File: src/rtl/fir_controller.sv
// Sequencer for a time-multiplexed FIR datapath: one multiply-accumulate per tap,
// with the accumulate enable delayed to line up with the datapath product pipeline.
module fir_controller #(
  parameter int unsigned TAPS     = 64,
  parameter int unsigned ADDR_W   = 6,
  parameter int unsigned PIPE_LAT = 2
) (
  input  logic              clk,
  input  logic              rst,
  input  logic              input_valid,
  output logic              ready,
  output logic [ADDR_W-1:0] address,
  output logic              newInput,
  output logic              acc_clr,
  output logic              acc_en,
  output logic              output_valid,
  output logic              overrun
);

  localparam int unsigned     CNT_W      = 2;
  localparam logic [ADDR_W-1:0] LAST_ADDR  = ADDR_W'(TAPS - 1);
  localparam logic [CNT_W-1:0]  LAST_DRAIN = CNT_W'(PIPE_LAT - 1);

  typedef enum logic [2:0] {
    IDLE,
    SHIFT,
    MAC,
    DRAIN,
    DONE
  } state_t;

  state_t              state;
  logic [CNT_W-1:0]    drain_cnt;
  logic [PIPE_LAT-1:0] en_pipe;
  logic                mac_active;

  // Sequencer; outputs are registered alongside the state they belong to.
  always_ff @(posedge clk or negedge rst) begin
    if (!rst) begin
      state        <= IDLE;
      address      <= '0;
      ready        <= 1'b1;
      newInput     <= 1'b0;
      acc_clr      <= 1'b0;
      output_valid <= 1'b0;
      overrun      <= 1'b0;
      drain_cnt    <= '0;
    end else begin
      if (input_valid && !ready) begin
        overrun <= 1'b1;
      end
      case (state)
        IDLE: begin
          if (input_valid) begin
            state    <= SHIFT;
            ready    <= 1'b0;
            newInput <= 1'b1;
            acc_clr  <= 1'b1;
            address  <= '0;
          end
        end
        SHIFT: begin
          state    <= MAC;
          newInput <= 1'b0;
          acc_clr  <= 1'b0;
          address  <= '0;
        end
        MAC: begin
          if (address == LAST_ADDR) begin
            state     <= DRAIN;
            address   <= '0;
            drain_cnt <= '0;
          end else begin
            address <= address + ADDR_W'(1);
          end
        end
        DRAIN: begin
          // Hold long enough for the last product to reach the accumulator.
          if (drain_cnt == LAST_DRAIN) begin
            state        <= DONE;
            output_valid <= 1'b1;
          end else begin
            drain_cnt <= drain_cnt + CNT_W'(1);
          end
        end
        DONE: begin
          state        <= IDLE;
          output_valid <= 1'b0;
          ready        <= 1'b1;
        end
        default: begin
          state        <= IDLE;
          ready        <= 1'b1;
          address      <= '0;
          newInput     <= 1'b0;
          acc_clr      <= 1'b0;
          output_valid <= 1'b0;
        end
      endcase
    end
  end

  assign mac_active = (state == MAC);

  // Accumulate enable trails the MAC window by the product pipeline depth.
  if (PIPE_LAT == 1) begin : g_en_pipe_1
    always_ff @(posedge clk or negedge rst) begin
      if (!rst) begin
        en_pipe <= '0;
      end else begin
        en_pipe <= mac_active;
      end
    end
  end else begin : g_en_pipe_n
    always_ff @(posedge clk or negedge rst) begin
      if (!rst) begin
        en_pipe <= '0;
      end else begin
        en_pipe <= {en_pipe[PIPE_LAT-2:0], mac_active};
      end
    end
  end

  assign acc_en = en_pipe[PIPE_LAT-1];

endmodule

File: config.mk
export PLATFORM = asap7
export DESIGN_NAME = fir_controller
export DESIGN_NICKNAME = d
export VERILOG_FILES = /design/src/rtl/fir_controller.sv
export SDC_FILE = /design/constraint.sdc
export NUM_CORES = 1
export LEC_CHECK = 0
export BUFFER_PORTS_ARGS = -buffer_cell BUFx2_ASAP7_75t_R
export CAP_MARGIN = 30
export CORE_MARGIN = 1
export CORE_UTILIZATION = 38
export CORNER = BC
export DETAILED_ROUTE_END_ITERATION = 10
export PLACE_DENSITY_LB_ADDON = 0.05
export SLEW_MARGIN = 10
export SYNTH_ARGS = -nofsm -noshare
export SYNTH_HDL_FRONTEND = slang
export SYNTH_SLANG_ARGS = --single-unit
File: constraint.sdc
# times in ps, capacitances in fF
create_clock -name clk -period 320 [get_ports clk]
set_clock_uncertainty 10 [all_clocks]
set_input_delay 16 -clock clk [delete_from_list [all_inputs] [get_ports clk]]
set_output_delay 16 -clock clk [all_outputs]
set_load 2 [all_outputs]
==> results.py, run 1 <==
metrics = {
    "worst_hold_path": {
        "hp-class": "input pin to flop",
        "holdPathStages": 4,
        "holdPathEnd": "overrun",
        "worstHoldStart": "input_valid",
    },
    "finish": {
        "area_growth_pct": 25.7,
        "drive_above_1_share_pct": 32.5,
        "final_cell_mix": "23 x BUFx2, 17 x INVx1, 17 x DFFASRHQNx1, 17 x TIEHIx1, 7 x AO21x1",
        "diodes": 0,
        "layout_commonest_cell": "BUFx2",
        "final_cell_count_no_fill": 160,
        "final_nets": 124,
    },
    "power_and_ir_drop": {
        "p_leak_nw": 6.67,
        "p_switching_w": 0.000137,
        "p_clk_share_pct": 12.3,
        "p_sw_share_pct": 40.0,
        "power.total_w": 0.000342,
        "p_int_w": 0.000205,
        "p_per_area_nw_per_um2": 22100,
        "comb_power_share_pct": 46.0,
        "ir_worst_vdd_mv": 7.95,
        "power_frac_seq_pct": 41.7,
    },
    "timing": {
        "hold_viol_final": 0,
        "slew_headroom_pct": 79.1,
        "min_period_over_period_pct": 58.2,
        "tightestPinTransition_ps": 67.0,
        "period_minus_slack_ps": 186,
        "slew_viol_final": 0,
        "setup_violations": 0,
        "tns_ps": 0,
        "max_freq_ghz": 5.37,
        "grt_setup_unrepaired": "no",
    },
    "floorplanning": {
        "coreArea_sq_um": 30.3,
        "start_util_pct": 40.5,
        "dieWidth_microns": 7.69,
        "std_cell_rows": 20,
        "dieHeight_microns": 7.69,
        "die-area_sq_um": 59.1,
        "ioPinCount": 15,
    },
    "critical_path": {
        "path_cells": "NAND2x1, AO221x1, XNOR2x2, AND2x2",
        "cp.required_ps": 331,
        "reg2reg_to": "address[2]",
        "rrSetupSlack_ps": 134,
        "arrival_ps": 197,
        "crit_path_max_incr_delay_ps": 70,
        "critPathKind": "flop to flop",
        "worst_setup_path_end_kind": "flop",
        "rr_worst_depth": 4,
        "crit_fanout": 12,
        "critical_path.slowest_cell": "DFFASRHQNx1",
        "r2r_start": "state[2]",
        "start_kind": "flop",
    },
    "clock_network": {
        "clock_path_buffers": 2,
        "cts-htree-levels": 1,
        "clkTransAtPathRegs_ps": 22,
        "clk_latency_ps": 33,
        "cts_resized": 0,
        "cts.sinks": 17,
        "tritoncts": "done",
        "root_buffer": "BUFx2",
        "cts_buffers": 3,
    },
    "global_routing": {
        "grt_usage_pct": 4.78,
        "grt_pass1_wl_microns": 350,
        "grtUsagem2_pct": 9.93,
        "grtUsagem3_pct": 9.48,
        "grt_start_max_net_pins": 18,
        "grt_pass1_vias": 769,
        "globalRouteOverflowTotal": 0,
        "m4_usage_pct": 1.70,
        "globalRoute.busiestLayer": "M2",
    },
    "detailed_routing": {
        "wl_microns": 211,
        "routedWlPerCell_microns": 1.32,
        "via_per_inst": 5.41,
        "vias": 866,
        "drc": 0,
        "postRouteAntennaNets": 0,
        "drt_iter0_markers": 37,
        "drt-pass1-iter-count": 2,
    },
    "yosys": {
        "synth_xor_area_share_pct": 1.30,
        "synthFlopType": "DFFASRHQNx1",
        "yosysSeqAreaShare_pct": 52.4,
        "synth_comb_area_leader": "compound AO/OA/AOI/OAI gates",
        "ys_seq_elements": 17,
        "synthAdderAreaFrac_pct": 0,
        "ys_warn_count": 1,
        "synthCells": 85,
        "synthDistinctLibCells": 24,
        "synth.cell_area_sq_um": 12.3,
        "synth_compound_area_share_pct": 19.2,
        "synth-simple-area-share_pct": 17.6,
        "async_reset_ff_share_pct": 100,
        "avgSynthCellArea_sq_um": 0.145,
    },
    "status": {
        "status": "finished clean",
    },
    "placed_design": {
        "routabilityCongestion": 0.476,
        "dp_hpwl_microns": 160,
        "placed_cells": 151,
        "port_buffers": 14,
    },
    "run": {
        "cap_violations": 0,
    },
}
==> state kept, by name (all words and copies together) (netlist names) <==
| name | flops |
|---|---|
| state | 3 |
| en_pipe | 2 |
| overrun | 1 |
| drain_cnt | 2 |
| output_valid | 1 |
| address | 6 |
| acc_clr | 1 |
| ready | 1 |
==> power groups by stage <==
stage | Combinational, W | Sequential (W) | Clock, W
3_5_place_dp | 0.000157 | 0.000145 | 0
5_1_grt | 0.000166 | 0.000146 | 0.0000464
4_1_cts | 0.000159 | 0.000143 | 0.0000432
3_3_place_gp | 0.000157 | 0.000145 | 0
6_report | 0.000157 | 0.000143 | 0.0000421
2_1_floorplan | 0.000150 | 0.000128 | 0
==> through the flow <==
stage | cell area [sq um] | utilization (%) | hold WS (ps) | setup WS [ps]
detailed placement | 14.8 | 48.8 | 14.4 | 137
finish | 15.5 | 51.0 | 10.6 | 134
CTS | 15.4 | 50.7 | 0.296 | 133
global route | 15.5 | 51.0 | 8.99 | 127
global placement | 14.8 | 48.8 | 14.1 | 140
floorplan | 13.0 | - | -19.8 | 147
==> per-layer routing <==
| metal | part of all wire, % | routed length [microns] |
|---|---|---|
| M7 | 0 | 0 |
| M6 | 0 | 0 |
| M5 | 5.2 | 11 |
| M4 | 6.6 | 14 |
| M3 | 50 | 105 |
| M2 | 38 | 80 |
==> Yosys cell counts (3+ instances only) <==
master       instances  share of area, %
AND3x1               4               2.8
INVx1               17               6.0
NOR2x1               3               2.1
OA211x2              3               2.8
OAI21x1              5               4.7
AND2x2               3               2.1
OA21x2               3               2.5
OR2x2                3               2.1
AO21x1               7               5.0
DFFASRHQNx1         17                52
==> final cells by class <==
class | instances | area, sq um
fill | 168 | 14.9
inverter | 17 | 0.744
tie | 17 | 0.744
sequential | 17 | 6.44
timing repair buffer | 19 | 1.39
tap | 40 | 1.17
multi-input combinational | 46 | 4.68
clock buffer | 4 | 0.292
==> cell families after synthesis <==
kind of cell,Yosys count
AND/OR/NAND/NOR,23
AO/OA/AOI/OAI,22
buffers and inverters,21
flip-flops,17
XOR/XNOR,1
other,1
==> how the worst max path moves through the flow <==
stage,end,startpoint
2_1_floorplan,drain_cnt[0],address[0]
3_3_place_gp,address[2],state[2]
3_5_place_dp,address[2],state[2]
4_1_cts,address[2],state[2]
5_1_grt,address[2],state[2]
6_report,address[2],state[2]
==> critical path: cells and delay by family, from the launching register on <==
family / cells / cell delay, ps
compound gates: 1 / 30
xor+xnor: 1 / 24
flops: 1 / 70
simple gates: 2 / 39
==> timing repair <==
action | 4_1_cts | 5_1_grt
setup buffers | 0 | 0
endpoints found under the hold margin | 18 | 13
hold buffers | 4 | 1
No activity file was read; power rests on OpenSTA's default activity.
==> run 2, diff against run 1 <==
Clock period 320 ps to 185 ps, I/O delays scaled along.
==> results.py, run 2 (synthesis gave the netlist of run 1 again) <==
metrics = {
    "power_and_ir_drop": {
        "ir_worst_vdd_mv": 14.4,
        "comb_power_share_pct": 53.0,
        "p_sw_share_pct": 39.2,
        "p_leak_nw": 7.41,
        "p_int_w": 0.000379,
        "power_frac_seq_pct": 35.4,
        "p_switching_w": 0.000244,
        "p_per_area_nw_per_um2": 38800,
        "p_clk_share_pct": 11.6,
    },
    "timing": {
        "slew_viol_final": 0,
        "tns_ps": 0,
        "slew_headroom_pct": 82.3,
        "tightestPinTransition_ps": 56.5,
        "max_freq_ghz": 5.85,
        "hold_ws_ps": 3.43,
        "grt_setup_unrepaired": "no",
        "hold_viol_final": 0,
        "period_minus_slack_ps": 171,
        "min_period_over_period_pct": 92.4,
        "setup_violations": 0,
    },
    "critical_path": {
        "crit_path_max_incr_delay_ps": 48,
        "crit_fanout": 6,
        "critPathCapture": "drain_cnt[0]",
        "path_buf_inv": 0,
        "critPathKind": "flop to flop",
        "arrival_ps": 193,
        "critPathLaunch": "address[0]",
        "critical_path.slowest_cell": "DFFASRHQNx1",
        "cpLargestDelayFamily": "simple AND/OR/NAND/NOR gates",
        "r2r_start": "address[0]",
        "cp.required_ps": 207,
        "worst_setup_path_end_kind": "flop",
        "rrSetupSlack_ps": 14,
        "rr_worst_depth": 4,
        "path_depth": 4,
        "crit_path_frequent_cell": "OR4x2",
        "reg2reg_to": "drain_cnt[0]",
        "start_kind": "flop",
        "path_cells": "OR4x2, OR4x2, OR3x1, AND3x2",
    },
    "placed_design": {
        "routabilityCongestion": 0.476,
        "port_buffers": 14,
        "dp_hpwl_microns": 167,
    },
    "floorplanning": {
        "die-area_sq_um": 59.1,
        "dieHeight_microns": 7.69,
        "ioPinCount": 15,
        "dieWidth_microns": 7.69,
        "start_util_pct": 40.5,
        "coreArea_sq_um": 30.3,
        "std_cell_rows": 20,
    },
    "finish": {
        "final_nets": 131,
        "area_growth_pct": 30.7,
        "diodes": 0,
        "layout_commonest_cell": "BUFx2",
        "largest_register_ffs": 6,
        "fill_cells": 169,
        "top_register": "address",
        "drive_above_1_share_pct": 36.2,
        "largestRegisters": "address x6, state x3",
        "final_cell_mix": "23 x BUFx2, 17 x INVx1, 17 x DFFASRHQNx1, 17 x TIEHIx1",
    },
    "global_routing": {
        "grt_start_max_net_pins": 18,
        "globalRouteOverflowTotal": 0,
        "grt_pass1_wl_microns": 356,
        "grt_pass1_vias": 833,
        "grt_usage_pct": 4.85,
    },
    "clock_network": {
        "clkTransAtPathRegs_ps": 22,
        "cts_resized": 0,
        "tritoncts": "done",
        "cts-htree-levels": 1,
        "cts.sinks": 17,
        "clk_latency_ps": 32,
        "cts_buffers": 3,
        "root_buffer": "BUFx2",
        "clock_path_buffers": 2,
        "post-cts-setup-buffer-count": 0,
    },
    "worst_hold_path": {
        "hp-class": "input pin to flop",
        "holdPathStages": 4,
    },
    "detailed_routing": {
        "routedWlPerCell_microns": 1.29,
        "drt-pass1-iter-count": 2,
        "wl_microns": 215,
        "via_per_inst": 5.34,
        "vias": 892,
        "drc": 0,
        "drt_iter0_markers": 11,
        "postRouteAntennaNets": 0,
    },
    "status": {
        "status": "finished clean",
    },
    "run": {
        "cap_violations": 0,
    },
}
## run 2: changes by cell type in the layout (fill, tap and decap cells not counted)
cell / previous run / this run
BUFx3: 0 / 7
## run 2: cell type report
| type | count | area [sq um] | share of cell area, % |
|---|---|---|---|
| clock buffers | 4 | 0.292 | 1.81 |
| repair buffers | 26 | 2.00 | 12.4 |
| tie cells | 17 | 0.744 | 4.63 |
| flip-flops and latches | 17 | 6.44 | 40.1 |
| multi-input cells | 46 | 4.68 | 29.1 |
| inverters | 17 | 0.744 | 4.63 |
| well taps | 40 | 1.17 | 7.26 |
## run 2: layer usage
layer,up-vias,track usage [%],wire [microns]
M1,346,-,-
M5,0,2.31,8
M3,38,9.90,107
M4,11,1.55,14
M7,-,0,0
M6,0,0,0
M2,497,9.97,84
## run 2: how the worst min path moves through the flow
stage / startpoint / endpoint / slack [ps]
CTS: input_valid / overrun / 3
global placement: rst / acc_clr / 7
detailed placement: rst / acc_clr / 7
finish: input_valid / overrun / 3
floorplan: rst / ready / -27
global route: input_valid / overrun / 3
## run 2: worst register-to-register path, stage by stage, from the launching register on
cell and delay [ps]:
DFFASRHQNx1 48, OR4x2 42, OR4x2 37, OR3x1 21
AND3x2 13
## run 2: power groups by stage
| stage | sequential (W) | clock (W) | combinational [W] |
|---|---|---|---|
| 6_report | 0.000221 | 0.0000721 | 0.000331 |
| 3_3_place_gp | 0.000225 | 0 | 0.000329 |
| 3_5_place_dp | 0.000226 | 0 | 0.000330 |
| 5_1_grt | 0.000225 | 0.0000784 | 0.000347 |
| 2_1_floorplan | 0.000222 | 0 | 0.000260 |
| 4_1_cts | 0.000222 | 0.0000739 | 0.000333 |
## run 2: stage by stage
step	worst slack, ps	cell area (sq um)	util (%)	instances	power [W]
finish	14.1	16.1	53.0	167	0.000624
global route	12.1	16.1	53.0	167	0.000650
CTS	14.6	16.1	53.0	167	0.000629
global placement	17.9	15.4	50.8	158	0.000555
floorplan	12.1	13.0	-	101	0.000481
detailed placement	15.9	15.4	50.8	158	0.000556
## run 2: timing repair
action,in CTS,in global routing
hold buffers,5,0
hold endpoints to repair,19,0
setup endpoints to repair,0,0
==> run 3, diff against run 2 <==
Settings changed: GPL_ROUTABILITY_DRIVEN set to 0, MAX_ROUTING_LAYER set to M5.
==> results.py, run 3 (synthesis gave the netlist of run 1 again) <==
metrics = {
    "power_and_ir_drop": {
        "ir_worst_vdd_mv": 13.5,
        "p_leak_nw": 7.41,
        "p_per_area_nw_per_um2": 38800,
    },
    "finish": {
        "fin_util_pct": 53.0,
        "top_register": "address",
        "diodes": 0,
        "fill_cells": 172,
        "largestRegisters": "address x6, state x3",
        "multi_input_area_sq_um": 4.68,
        "drive_above_1_share_pct": 36.2,
        "final_cell_mix": "23 x BUFx2, 17 x INVx1, 17 x DFFASRHQNx1, 17 x TIEHIx1",
        "seqCellArea_sq_um": 6.44,
        "largest_register_ffs": 6,
        "layout_commonest_cell": "BUFx2",
        "area_growth_pct": 30.7,
        "final_nets": 131,
    },
    "detailed_routing": {
        "drc": 0,
        "vias": 882,
        "drt_iter0_markers": 21,
        "postRouteAntennaNets": 0,
        "drt-pass1-iter-count": 2,
        "routedWlPerCell_microns": 1.26,
        "via_per_inst": 5.28,
        "wl_microns": 211,
    },
    "placed_design": {
        "dp_hpwl_microns": 168,
        "port_buffers": 14,
    },
    "critical_path": {
        "crit_path_frequent_cell": "OR4x2",
        "critical_path.slowest_cell": "DFFASRHQNx1",
        "crit_path_max_incr_delay_ps": 48,
        "path_cells": "OR4x2, OR4x2, OR3x1, AND3x2",
        "start_kind": "flop",
        "arrival_ps": 192,
        "cp.required_ps": 207,
        "crit_fanout": 6,
        "worst_setup_path_end_kind": "flop",
        "critPathKind": "flop to flop",
    },
    "floorplanning": {
        "die-area_sq_um": 59.1,
        "coreArea_sq_um": 30.3,
        "start_util_pct": 40.5,
        "dieHeight_microns": 7.69,
        "std_cell_rows": 20,
        "ioPinCount": 15,
        "dieWidth_microns": 7.69,
    },
    "global_routing": {
        "grt_pass1_wl_microns": 356,
        "grt_usage_pct": 6.31,
        "grt_start_max_net_pins": 18,
        "grt_pass1_vias": 844,
        "globalRouteOverflowTotal": 0,
    },
    "clock_network": {
        "post-cts-setup-buffer-count": 0,
        "cts.sinks": 17,
        "clk_latency_ps": 32,
        "clock_path_buffers": 2,
        "cts_buffers": 3,
        "clkTransAtPathRegs_ps": 21,
        "tritoncts": "done",
        "root_buffer": "BUFx2",
        "cts-htree-levels": 1,
    },
    "worst_hold_path": {
        "hp-class": "input pin to flop",
    },
    "timing": {
        "hold_ws_ps": 3.51,
        "grt_setup_unrepaired": "no",
        "tns_ps": 0,
        "max_freq_ghz": 5.88,
        "hold_viol_final": 0,
        "slew_headroom_pct": 82.3,
        "setup_violations": 0,
        "period_minus_slack_ps": 170,
        "tightestPinTransition_ps": 56.7,
        "slew_viol_final": 0,
        "min_period_over_period_pct": 91.9,
    },
    "run": {
        "cap_violations": 0,
    },
    "status": {
        "status": "finished clean",
    },
}
==> run 3: cell counts in the layout (fill, tap and decap cells not counted) <==
Identical to the previous run, type by type.
==> run 3: cell type report <==
type | count | area share [%]
tie | 17 | 4.63
timing repair buffer | 26 | 12.4
clock buffer | 4 | 1.81
multi-input combinational | 46 | 29.1
tap | 40 | 7.26
sequential | 17 | 40.1
inverter | 17 | 4.63
==> run 3: repair_timing <==
action                                 4_1_cts  5_1_grt
gates resized for setup                      0        0
endpoints found under the hold margin       19        0
hold buffers                                 5        0
==> run 3: critical path: cells and delay by family (launching register included) <==
kind | cells | cell delay [ps]
DFF | 1 | 48
and+or+nand+nor | 4 | 111
==> run 3: path summary, 6_finish.rpt <==
check | from | to | slack, ps | cells past startpoint
worst min-delay path | input_valid | overrun | 4 | 4
worst max-delay path | address[0] | drain_cnt[0] | 15 | 4
min in group asynchronous | rst | overrun | 5 | 4
worst min register to register | en_pipe[0] | en_pipe[1] | 23 | 1
max in group asynchronous | rst | ready | 131 | 4
worst max register to register | address[0] | drain_cnt[0] | 15 | 4
==> run 3: metal layers <==
metal,share of wire (%),wire length (microns),vias up,global-route usage (%)
M1,-,-,346,-
M6,0,0,0,-
M5,3.8,8,0,2.24
M7,0,0,-,-
M4,7.1,15,13,1.41
M2,38,81,479,10.4
M3,50,105,44,9.69
==> run 3: per-stage QoR <==
step | setup WS (ps) | instances | power [W] | area (sq um)
finish | 14.9 | 167 | 0.000623 | 16.1
global route | 12.6 | 167 | 0.000650 | 16.1
CTS | 15.1 | 167 | 0.000629 | 16.1
detailed placement | 16.4 | 158 | 0.000556 | 15.4
global placement | 17.9 | 158 | 0.000555 | 15.4
floorplan | 12.1 | 101 | 0.000481 | 13.0
==> run 3: where the power goes <==
part	switching [W]	total, W	leakage, nW	internal (W)
registers	0.0000357	0.000221	1.90	0.000185
logic	0.000166	0.000331	5.34	0.000165
clock network	0.0000424	0.0000713	0.174	0.0000289
total	0.000244	0.000623	7.41	0.000379
